[src/rtl/next_pc_pkg.sv]
// next_pc_pkg: shared BHT helpers (counter reset value, PC-to-index slice) and next-PC select encoding.
`default_nettype none

package next_pc_pkg;

    typedef enum logic [1:0] {
        SEL_SEQ     = 2'd0,
        SEL_PRED    = 2'd1,
        SEL_RECOVER = 2'd2
    } next_pc_sel_e;

    // Weakly-taken starting point: 2^(cnt_bits-1).
    function automatic int unsigned cnt_reset_val(input int cnt_bits);
        return 32'd1 << (cnt_bits - 1);
    endfunction

    // Word-aligned PCs: drop the two byte-offset bits, keep idx_bits above them.
    function automatic int unsigned bht_idx(input logic [63:0] pc, input int idx_bits);
        return 32'((pc >> 2) & ((64'd1 << idx_bits) - 64'd1));
    endfunction

endpackage

`default_nettype wire

[src/rtl/bht_next_pc_if.sv]
// bht_next_pc_if: pipeline-side signals of the next-PC unit; the optional statistics
// outputs exist only when BHT_STATS_EN is defined.
`default_nettype none

interface bht_next_pc_if #(
    parameter int XLEN = 32
);
    logic [XLEN-1:0] pc_adder_i;
    logic            branch_id_i;
    logic [XLEN-1:0] pc_id_i;
    logic [XLEN-1:0] jmp_id_i;
    logic            branch_ex_i;
    logic [XLEN-1:0] pc_ex_i;
    logic [XLEN-1:0] jmp_ex_i;
    logic            predict_ex_i;
    logic            taken_ex_i;
    logic [XLEN-1:0] next_pc_o;
    logic            predict_o;
    logic            flush_o;
    logic            mispredict_o;
`ifdef BHT_STATS_EN
    logic [XLEN-1:0] stat_branches_o;
    logic [XLEN-1:0] stat_mispredicts_o;
`endif

    modport master (
`ifdef BHT_STATS_EN
        input  stat_branches_o, stat_mispredicts_o,
`endif
        output pc_adder_i, branch_id_i, pc_id_i, jmp_id_i,
        output branch_ex_i, pc_ex_i, jmp_ex_i, predict_ex_i, taken_ex_i,
        input  next_pc_o, predict_o, flush_o, mispredict_o
    );

    modport slave (
`ifdef BHT_STATS_EN
        output stat_branches_o, stat_mispredicts_o,
`endif
        input  pc_adder_i, branch_id_i, pc_id_i, jmp_id_i,
        input  branch_ex_i, pc_ex_i, jmp_ex_i, predict_ex_i, taken_ex_i,
        output next_pc_o, predict_o, flush_o, mispredict_o
    );
endinterface

`default_nettype wire

[src/rtl/bht_table.sv]
// bht_table: array of saturating counters with one combinational read port
// and one saturating read-modify-write update port.
`default_nettype none

module bht_table
    import next_pc_pkg::*;
#(
    parameter int IDX_BITS = 4,
    parameter int CNT_BITS = 2
) (
    input  wire logic                clk_i,
    input  wire logic                rst_n_i,
    input  wire logic [IDX_BITS-1:0] rd_idx,
    output logic                     rd_taken,
    input  wire logic                wr_en,
    input  wire logic [IDX_BITS-1:0] wr_idx,
    input  wire logic                wr_taken
);
    localparam int                  ENTRIES = 1 << IDX_BITS;
    localparam logic [CNT_BITS-1:0] RST_VAL = CNT_BITS'(cnt_reset_val(CNT_BITS));

    logic [CNT_BITS-1:0] cnt [ENTRIES];

    // Read returns the stored (pre-update) value; no write-to-read bypass.
    assign rd_taken = cnt[rd_idx][CNT_BITS-1];

    always_ff @(posedge clk_i or negedge rst_n_i) begin
        if (!rst_n_i) begin
            for (int i = 0; i < ENTRIES; i++) begin
                cnt[i] <= RST_VAL;
            end
        end else if (wr_en) begin
            if (wr_taken && (cnt[wr_idx] != {CNT_BITS{1'b1}})) begin
                cnt[wr_idx] <= cnt[wr_idx] + 1'b1;
            end else if (!wr_taken && (cnt[wr_idx] != '0)) begin
                cnt[wr_idx] <= cnt[wr_idx] - 1'b1;
            end
        end
    end
endmodule

`default_nettype wire

[src/rtl/bht_next_pc.sv]
// bht_next_pc: BHT-predicted next-PC select with misprediction flush.
// Define BHT_STATS_EN to add saturating branch / mispredict statistics counters.
`default_nettype none

module bht_next_pc
    import next_pc_pkg::*;
#(
    parameter int XLEN     = 32,
    parameter int IDX_BITS = 4,
    parameter int CNT_BITS = 2
) (
    input  wire logic     clk_i,
    input  wire logic     rst_n_i,
    bht_next_pc_if.slave  bus
);
    logic [IDX_BITS-1:0] rd_idx;
    logic [IDX_BITS-1:0] wr_idx;
    logic                rd_taken;
    logic                predict;
    logic                mispredict;
    logic [XLEN-1:0]     recover_pc;
    next_pc_sel_e        sel;

    assign rd_idx = IDX_BITS'(bht_idx(64'(bus.pc_id_i), IDX_BITS));
    assign wr_idx = IDX_BITS'(bht_idx(64'(bus.pc_ex_i), IDX_BITS));

    bht_table #(
        .IDX_BITS (IDX_BITS),
        .CNT_BITS (CNT_BITS)
    ) u_table (
        .clk_i    (clk_i),
        .rst_n_i  (rst_n_i),
        .rd_idx   (rd_idx),
        .rd_taken (rd_taken),
        .wr_en    (bus.branch_ex_i),
        .wr_idx   (wr_idx),
        .wr_taken (bus.taken_ex_i)
    );

    assign predict    = bus.branch_id_i & rd_taken;
    assign mispredict = bus.branch_ex_i & (bus.predict_ex_i != bus.taken_ex_i);
    assign recover_pc = bus.taken_ex_i ? bus.jmp_ex_i : (bus.pc_ex_i + XLEN'(4));

    // EX recovery outranks the ID prediction: the ID instruction is on the wrong path.
    always_comb begin
        sel = SEL_SEQ;
        if (mispredict) begin
            sel = SEL_RECOVER;
        end else if (predict) begin
            sel = SEL_PRED;
        end
    end

    always_comb begin
        bus.next_pc_o = bus.pc_adder_i;
        case (sel)
            SEL_RECOVER: bus.next_pc_o = recover_pc;
            SEL_PRED:    bus.next_pc_o = bus.jmp_id_i;
            default:     bus.next_pc_o = bus.pc_adder_i;
        endcase
    end

    assign bus.predict_o    = predict;
    assign bus.flush_o      = mispredict;
    assign bus.mispredict_o = mispredict;

`ifdef BHT_STATS_EN
    always_ff @(posedge clk_i or negedge rst_n_i) begin
        if (!rst_n_i) begin
            bus.stat_branches_o    <= '0;
            bus.stat_mispredicts_o <= '0;
        end else begin
            if (bus.branch_ex_i && (bus.stat_branches_o != {XLEN{1'b1}})) begin
                bus.stat_branches_o <= bus.stat_branches_o + 1'b1;
            end
            if (mispredict && (bus.stat_mispredicts_o != {XLEN{1'b1}})) begin
                bus.stat_mispredicts_o <= bus.stat_mispredicts_o + 1'b1;
            end
        end
    end
`endif
endmodule

`default_nettype wire

[src/flat_wrapper.sv]
// flat-port wrapper written by rule: the top's interface ports become plain ports
module bht_next_pc_flat import next_pc_pkg::*;
#(
    parameter int XLEN     = 32,
    parameter int IDX_BITS = 4,
    parameter int CNT_BITS = 2
)
  (clk_i, rst_n_i, bus_pc_adder_i, bus_branch_id_i, bus_pc_id_i, bus_jmp_id_i, bus_branch_ex_i, bus_pc_ex_i, bus_jmp_ex_i, bus_predict_ex_i, bus_taken_ex_i, bus_next_pc_o, bus_predict_o, bus_flush_o, bus_mispredict_o);
  bht_next_pc_if #(.XLEN(XLEN)) bus_i ();
  input  wire logic clk_i;
  input  wire logic rst_n_i;
  input wire logic [$bits(bus_i.pc_adder_i)-1:0] bus_pc_adder_i;
  input wire logic [$bits(bus_i.branch_id_i)-1:0] bus_branch_id_i;
  input wire logic [$bits(bus_i.pc_id_i)-1:0] bus_pc_id_i;
  input wire logic [$bits(bus_i.jmp_id_i)-1:0] bus_jmp_id_i;
  input wire logic [$bits(bus_i.branch_ex_i)-1:0] bus_branch_ex_i;
  input wire logic [$bits(bus_i.pc_ex_i)-1:0] bus_pc_ex_i;
  input wire logic [$bits(bus_i.jmp_ex_i)-1:0] bus_jmp_ex_i;
  input wire logic [$bits(bus_i.predict_ex_i)-1:0] bus_predict_ex_i;
  input wire logic [$bits(bus_i.taken_ex_i)-1:0] bus_taken_ex_i;
  output wire logic [$bits(bus_i.next_pc_o)-1:0] bus_next_pc_o;
  output wire logic [$bits(bus_i.predict_o)-1:0] bus_predict_o;
  output wire logic [$bits(bus_i.flush_o)-1:0] bus_flush_o;
  output wire logic [$bits(bus_i.mispredict_o)-1:0] bus_mispredict_o;
  assign bus_i.pc_adder_i = bus_pc_adder_i;
  assign bus_i.branch_id_i = bus_branch_id_i;
  assign bus_i.pc_id_i = bus_pc_id_i;
  assign bus_i.jmp_id_i = bus_jmp_id_i;
  assign bus_i.branch_ex_i = bus_branch_ex_i;
  assign bus_i.pc_ex_i = bus_pc_ex_i;
  assign bus_i.jmp_ex_i = bus_jmp_ex_i;
  assign bus_i.predict_ex_i = bus_predict_ex_i;
  assign bus_i.taken_ex_i = bus_taken_ex_i;
  assign bus_next_pc_o = bus_i.next_pc_o;
  assign bus_predict_o = bus_i.predict_o;
  assign bus_flush_o = bus_i.flush_o;
  assign bus_mispredict_o = bus_i.mispredict_o;
  bht_next_pc #(.XLEN(XLEN), .IDX_BITS(IDX_BITS), .CNT_BITS(CNT_BITS)) u_core (.clk_i(clk_i), .rst_n_i(rst_n_i), .bus(bus_i));
endmodule
[config.mk]
export PLATFORM = ihp-sg13g2
export DESIGN_NAME = bht_next_pc_flat
export DESIGN_NICKNAME = d
export VERILOG_FILES = /design/src/rtl/next_pc_pkg.sv /design/src/rtl/bht_next_pc_if.sv /design/src/rtl/bht_table.sv /design/src/rtl/bht_next_pc.sv /design/src/flat_wrapper.sv
export SDC_FILE = /design/constraint.sdc
export NUM_CORES = 1
export LEC_CHECK = 0
export ABC_AREA = 1
export ABC_CLOCK_PERIOD_IN_PS = 3500
export BUFFER_PORTS_ARGS = -buffer_cell sg13g2_buf_2
export CORE_MARGIN = 24
export CORE_UTILIZATION = 50
export DETAILED_ROUTE_END_ITERATION = 12
export PLACE_DENSITY = 0.95
export SLEW_MARGIN = 15
export SYNTH_ARGS = -nofsm -noshare
export SYNTH_HDL_FRONTEND = slang
export SYNTH_SLANG_ARGS = --single-unit
[constraint.sdc]
create_clock -name clk_i -period 3.5 [get_ports clk_i]
set_input_delay 0.35 -clock clk_i [delete_from_list [all_inputs] [get_ports clk_i]]
set_output_delay 0.35 -clock clk_i [all_outputs]
set_load 0.005 [all_outputs]
==> results of run 1 <==
stage by stage:
| stage | hold WS, ps | area [µm²] | std cells | power (µW) | worst slack [ps] |
|---|---|---|---|---|---|
| after floorplan | 291 | 5360 | 461 | 943 | 1070 |
| after global placement | 310 | 6970 | 642 | 1100 | 518 |
| after detailed placement | 314 | 6970 | 642 | 1120 | 375 |
| after CTS | 325 | 7110 | 651 | 1290 | 375 |
| after global routing | 339 | 7110 | 651 | 1360 | 67.2 |
| final | 324 | 7110 | 651 | 1290 | 313 |
worst max-delay path: cells and delay by family:
family,cells,cell delay (ps)
buf+inv,2,170
simple gates,14,2340
placed cells by master, fill, tap and decap left out, types with 22 or more instances in the layout:
cell type	Yosys	routed
nor2_1	37	37
buf_1	26	37
dfrbpq_1	32	32
nand3_1	22	22
o21ai_1	76	76
a22oi_1	38	38
a21oi_1	39	39
nand2_1	69	69
buf_2	0	172
inv_1	52	52
routing by layer:
layer   up-vias  routed length, µm  GRT usage (%)
Metal2     1770               9370           26.3
Metal4        4               1020              0
Metal3      175               7100           14.3
Metal1     1978                  -              -
Metal5        -                 24              0
cells in the mapped netlist (6+ instances only):
cell type and number:
nand2_1 69, nand2b_1 16, inv_1 52, nand2_2 6
nand3_1 22, nor3_2 6, buf_1 26, mux2_1 16
a21oi_1 39, o21ai_1 76, a22oi_1 38, dfrbpq_1 32
nor2_1 37
cells by family (layout without fill, tap and decap cells):
| group | after synthesis | in the layout | share of synthesized area, % |
|---|---|---|---|
| muxes | 16 | 16 | 5.41 |
| and+or+nand+nor | 171 | 171 | 26.6 |
| AOI/OAI and AO/OA | 157 | 157 | 28.1 |
| xor gates and xnor gates | 5 | 5 | 1.35 |
| buffers and inverters | 80 | 270 | 9.34 |
| DFF | 32 | 32 | 29.2 |
power by group through the flow:
stage	registers (µW)	clock network, µW	logic [µW]
final	725	170	395
after global routing	736	187	437
after CTS	724	173	392
after detailed placement	729	0	388
after global placement	722	0	376
after floorplan	716	0	226
how the worst max path moves through the flow:
stage	startpoint	endpoint	slack (ps)	depth (start not counted)
finish	bus_pc_ex_i[5]	bus_next_pc_o[29]	310	16
global route	bus_pc_ex_i[5]	bus_next_pc_o[31]	70	17
CTS	bus_pc_ex_i[5]	bus_next_pc_o[29]	370	16
detailed placement	bus_pc_ex_i[5]	bus_next_pc_o[29]	370	16
global placement	bus_pc_ex_i[5]	bus_next_pc_o[29]	520	16
floorplan	bus_pc_ex_i[5]	bus_next_pc_o[29]	1070	15
final cells by class:
type                       count  area [µm²]
clock buffer                   9         131
multi-input combinational    349        3290
inverter                      52         283
fill                         525        3040
timing repair buffer         209        1830
sequential                    32        1570
==> key figures, run 1 <==
GRT
  • First-pass GRT wire length: 25.8 mm
  • Initial antenna violation count: 0
  • Grt total ovfl: 0
  • Largest net degree at the start of global routing: 9
  • All-Layer GR Usage: 9.82%
  • Vias in the first global route: 3690

CTS
  • Setup Buffers After CTS: 0
  • Cts bufs inserted: 9
  • Clock latency at the later pin of the worst-skew pair: 210 ps
  • H-tree levels: 3
  • Max Root-Sink Buffers: 2
  • Clock-pin slew on the worst setup and hold paths: 30 ps
  • CTS root buf: buf_4
  • Resized cells post-CTS: 0
  • CTS sink count: 32
  • Hold-fix buffers, CTS: 0
  • CTS tree: built

STA
  • Final period util: 91.1%
  • RSZ-0062 raised after global routing: false
  • Max Freq: 314 MHz
  • Worst Max-Slew Pin Slew: 545 ps
  • Setup violations, final: 0
  • Pins Over Slew Limit: 0
  • Max transition margin: 78.3%
  • Max-fanout violation count: 0
  • Fin crit period: 3190 ps
  • TNS Setup: 0 ps
  • Clock skew: 4.00 ps
  • Hold Fails Final Rpt: 0

Routing
  • Wirelength per Cell: 26.9 µm
  • DR vias: 3927
  • Detailed Route WL: 17.5 mm
  • Via density: 6.03
  • Residual DRC: 0
  • TritonRoute pass-1 iters: 4
  • Routed Antenna Nets: 0
  • First DRT Iteration DRCs: 311

Worst setup path
  • CP Launch Type: input port
  • Crit-path slowest cell: nand4_1
  • Crit Path Max Fanout: 7
  • FF-to-FF End: u_core.u_table.cnt[0]$_DFFE_PN0P_
  • Worst Reg-to-Reg Cells: 11
  • CP Class: in -> out
  • Crit-path most repeated cell: nor3_2
  • Slowest stage delay, CP: 320 ps
  • Critical path arrival: 2840 ps
  • Register-to-register setup slack: 1440 ps
  • Critical-path cell list: buf_2 -> nand2_2 -> nor2_2 -> nand4_1 -> nor3_2 -> nand4_1 -> nor3_2 -> nand4_1 -> nor3_2 -> nand3_1 -> nor3_2 -> nand2b_1 -> nand3_1 -> nand2b_1 -> nand2_1 -> buf_2
  • Worst r2r src: u_core.u_table.cnt[2]$_DFFE_PN0P_
  • Critical Path RT: 3150 ps
  • Worst setup EP type: output port

Finish
  • Area Growth Syn to Fin: 32.5%
  • Register with the most flip-flops: u_core.u_table.cnt
  • N_diodes: 0
  • Total Nets Final: 819
  • Max FFs per register: 32
  • Top Registers: u_core.u_table.cnt (32)
  • Final Util: 70.1%
  • Share of layout cells above drive strength 1: 29.8%

Power
  • Max IR drop VDD: 3.57 mV
  • Logic pwr share: 30.6%
  • P_int: 959 µW
  • Clock power share: 13.2%
  • Pwr/cell area: 182 nW/µm²
  • Register share of total power: 56.2%
  • Leakage: 0.234 µW
  • NetSw: 330 µW
  • Net Sw Frac: 25.6%

Synth
  • Synth area leaders: dfrbpq_1 (29%), o21ai_1 (13%), nand2_1 (9.3%), a22oi_1 (7.7%), a21oi_1 (6.6%)
  • Yosys cell types: 24
  • Post-synth top flop: dfrbpq_1
  • Yosys top cell by area: dfrbpq_1
  • Synth Warn #: 1
  • Syn nets: 627
  • Register bit total from synthesis: 32
  • Post-Syn Area: 5360 µm²
  • Syn Area/Cell: 11.6 µm²
  • Post-synth top area share: 29.2%
  • Seq/Total Area, Yosys: 29.2%
  • Mapped Cells: 461

Placed design
  • PortBufs: 172
  • GPL Wtd Cong: 0.627
  • Final HPWL DP: 15.4 mm

Hold path
  • Worst Hold Launch: u_core.u_table.cnt[3]$_DFFE_PN1P_
  • Hold EP: u_core.u_table.cnt[3]$_DFFE_PN1P_
  • Worst min path class: reg -> reg
  • Worst Hold Depth: 2

Floorplan
  • Core Region: 10100 µm²
  • Chip Height: 152 µm
  • Tap cell count: 0
  • DIE AREA: 23000 µm²
  • Row cnt: 26
  • Number of I/O pins: 201
  • Die width: 152 µm
  • Initial Util: 52.9%

Flow run
  • Max Cap Viol: 0

Run status
  • Status: complete, no violations
Note: power is estimated with default switching activity, not from simulation.
==> run 2, diff against run 1 <==
--- a/config.mk
+++ b/config.mk
@@ -7,10 +7,10 @@
 export LEC_CHECK = 0
 export ABC_AREA = 1
-export ABC_CLOCK_PERIOD_IN_PS = 3500
+export ABC_CLOCK_PERIOD_IN_PS = 3400
 export BUFFER_PORTS_ARGS = -buffer_cell sg13g2_buf_2
 export CORE_MARGIN = 24
-export CORE_UTILIZATION = 50
+export CORE_UTILIZATION = 47
 export DETAILED_ROUTE_END_ITERATION = 12
-export PLACE_DENSITY = 0.95
+export PLACE_DENSITY = 0.92
 export SLEW_MARGIN = 15
 export SYNTH_ARGS = -nofsm -noshare
==> constraint.sdc (replaced) <==
create_clock -name clk_i -period 3.4 [get_ports clk_i]
set_input_delay 0.51 -clock clk_i [delete_from_list [all_inputs] [get_ports clk_i]]
set_output_delay 0.51 -clock clk_i [all_outputs]
set_load 0.005 [all_outputs]
==> key figures, run 2 (synthesized netlist as in run 1, its figures left out) <==
GRT
  • Largest net degree at the start of global routing: 9 (unchanged)
  • All-Layer GR Usage: 9.92% (+0.10 points)
  • Metal4 usage: 0.323% (+0.32 points)
  • Metal3 usage in global routing: 16.1% (+1.7 points)
  • Initial antenna violation count: 0 (unchanged)
  • Grt total ovfl: 0 (unchanged)
  • Metal2 global-route usage: 24.2% (-2.0 points)
  • First-pass GRT wire length: 26.5 mm (+2.7%)
  • Vias in the first global route: 3765 (+2.0%)
  • GRT busiest layer: Metal2

Floorplan
  • Number of I/O pins: 201 (unchanged)
  • Initial Util: 49.3% (-3.6 points)
  • Chip Height: 155 µm (+2.1%)
  • DIE AREA: 24000 µm² (+4.3%)
  • Tap cell count: 0 (unchanged)
  • Core Region: 10900 µm² (+7.2%)
  • Row cnt: 27 (+3.8%)
  • Die width: 155 µm (+2.1%)

Finish
  • Area Growth Syn to Fin: 34.8%
  • Commonest non-fill, non-tap cell in the layout: buf_2
  • Filler cell count: 578 (+10%)
  • Post-route cell area: 7230 µm² (+1.8%)
  • Register with the most flip-flops: u_core.u_table.cnt
  • Total Nets Final: 836 (+2.1%)
  • N_diodes: 0 (unchanged)
  • Top Registers: u_core.u_table.cnt (32)
  • Most frequent cells in the layout: buf_2 (174), o21ai_1 (76), nand2_1 (69), inv_1 (52), buf_1 (52)
  • Final Util: 66.5% (-3.6 points)
  • Share of layout cells above drive strength 1: 29.3% (-0.46 points)
  • Non-Filler Instances: 668 (+2.6%)
  • Max FFs per register: 32 (unchanged)

STA
  • Final period util: 97.7%
  • Fin crit period: 3320 ps
  • Hold_ws: 321 ps (-3.27 ps)
  • Setup violations, final: 0 (unchanged)
  • Pins Over Slew Limit: 0 (unchanged)
  • Max-fanout violation count: 0 (unchanged)
  • Clock skew: 8.26 ps (+4.26 ps)
  • Max transition margin: 83.0% (+4.8 points)
  • Hold Fails Final Rpt: 0 (unchanged)
  • Worst setup margin: 78.8 ps (-234 ps)
  • Worst Max-Slew Pin Slew: 426 ps (-119 ps)
  • Max Freq: 301 MHz

Power
  • Leakage: 0.270 µW (+15%)
  • Clock power share: 13.2% (about the same)
  • Register share of total power: 55.9% (-0.3 points)
  • Pwr/cell area: 185 nW/µm² (+2.1%)
  • Max IR drop VDD: 2.40 mV (-33%)
  • P_int: 988 µW (+3.0%)
  • Net Sw Frac: 26.3% (+0.64 points)
  • Logic pwr share: 30.9% (+0.3 points)
  • NetSw: 352 µW (+6.5%)

Worst setup path
  • Critical Path RT: 2890 ps (-260 ps)
  • CP Class: in -> out
  • CP Launch Type: input port
  • Critical path arrival: 2810 ps (-30 ps)
  • Worst setup EP type: output port
  • Crit Path Max Fanout: 7 (unchanged)
  • Crit-path slowest cell: nand3_1
  • Critical-path cell list: buf_2 -> nand2_2 -> nor2_2 -> nand4_1 -> nor3_2 -> nand4_1 -> buf_2 -> nor3_2 -> nand3_1 -> nor3_2 -> nand3_1 -> nor3_2 -> nand3_1 -> nand2_1 -> nand2_1 -> nand2_2 -> nand2_2 -> nand2_2 -> buf_2
  • Slowest stage delay, CP: 240 ps (-80 ps)

Routing
  • Metal4 wire len: 1.38 mm (+35%)
  • Wirelength per Cell: 28.1 µm (+4.4%)
  • WL Metal2: 8.38 mm (-11%)
  • TritonRoute pass-1 iters: 5 (+1)
  • DR vias: 4196 (+6.9%)
  • Routed Antenna Nets: 0 (unchanged)
  • First DRT Iteration DRCs: 394 (+27%)
  • Via density: 6.28 (+4.1%)
  • Residual DRC: 0 (unchanged)
  • Metal3 wire length: 9.00 mm (+27%)
  • Detailed Route WL: 18.8 mm (+7.2%)

Placed design
  • Placed instance area: 7000 µm² (+0.31%)
  • Setup slack after placement: 128 ps (-246 ps)
  • Placed cell count: 645 (+0.47%)
  • PortBufs: 172 (unchanged)
  • Final HPWL DP: 16.2 mm (+4.8%)
  • GPL Wtd Cong: 0.667 (+6.3%)

CTS
  • Max Root-Sink Buffers: 2 (unchanged)
  • Cts bufs inserted: 9 (unchanged)
  • CTS tree: built
  • CTS sink count: 32 (unchanged)
  • Hold-fix buffers, CTS: 0 (unchanged)
  • Clock-pin slew on the worst setup and hold paths: 30 ps (about the same)
  • CTS root buf: buf_4
  • Clock latency at the later pin of the worst-skew pair: 220 ps (about the same)
  • H-tree levels: 3 (unchanged)
  • Resized cells post-CTS: 0 (unchanged)

Hold path
  • Worst min path class: reg -> reg

Run status
  • Status: complete, no violations

Flow run
  • Max Cap Viol: 0 (unchanged)
==> run 2: cell count changes in the layout (fill, tap and decap cells not counted) <==
| cell | delta |
|---|---|
| buf_1 | +15 |
| buf_2 | +2 |
==> run 2: final cells by class <==
class                           count  area [µm²]  share of cell area [%]
Clock buffer                        9         131                    1.81
Inverter                           52         283                    3.91
Multi-Input combinational cell    349        3290                    45.6
Sequential cell                    32        1570                    21.7
Timing Repair Buffer              226        1960                    27.0
==> run 2: critical path: cells and delay by family <==
kind | cells | cell delay, ps
buffers and inverters | 3 | 290
AND/OR/NAND/NOR | 16 | 2010
==> run 2: repair_timing <==
action                                 in CTS  in global routing
setup buffers                               0                 14
endpoints found under the hold margin       0                  0
setup endpoints to repair                   0                  6
==> run 2: power by group through the flow <==
| stage | Sequential [µW] | Combinational [µW] | Clock, µW |
|---|---|---|---|
| final | 749 | 414 | 177 |
| after global routing | 760 | 454 | 196 |
| after CTS | 750 | 405 | 179 |
| after detailed placement | 754 | 402 | 0 |
| after global placement | 749 | 386 | 0 |
| after floorplan | 737 | 233 | 0 |
==> run 2: per-stage QoR <==
stage	power (µW)	setup TNS (ps)
2_1_floorplan	970	0
3_3_place_gp	1130	0
3_5_place_dp	1160	0
4_1_cts	1330	0
5_1_grt	1410	-467
6_report	1340	0
==> run 2: final timing paths <==
| check | startpoint | endpoint | slack, ps | cells after the start |
|---|---|---|---|---|
| max | bus_pc_ex_i[5] | bus_next_pc_o[30] | 80 | 19 |
| min | u_core.u_table.cnt[14]$_DFFE_PN0P_ | u_core.u_table.cnt[14]$_DFFE_PN0P_ | 320 | 1 |
| max reg2reg | u_core.u_table.cnt[8]$_DFFE_PN0P_ | u_core.u_table.cnt[30]$_DFFE_PN0P_ | 1660 | 10 |
| min reg2reg | u_core.u_table.cnt[14]$_DFFE_PN0P_ | u_core.u_table.cnt[14]$_DFFE_PN0P_ | 320 | 1 |
| max in group asynchronous | rst_n_i | u_core.u_table.cnt[28]$_DFFE_PN0P_ | 2400 | 3 |
| min in group asynchronous | rst_n_i | u_core.u_table.cnt[19]$_DFFE_PN1P_ | 490 | 1 |
==> run 2: routing by layer <==
layer | vias to the layer above | part of all wire (%)
Metal5 | - | 0
Metal2 | 1927 | 45
Metal1 | 2011 | -
Metal4 | 0 | 7.4
Metal3 | 258 | 48
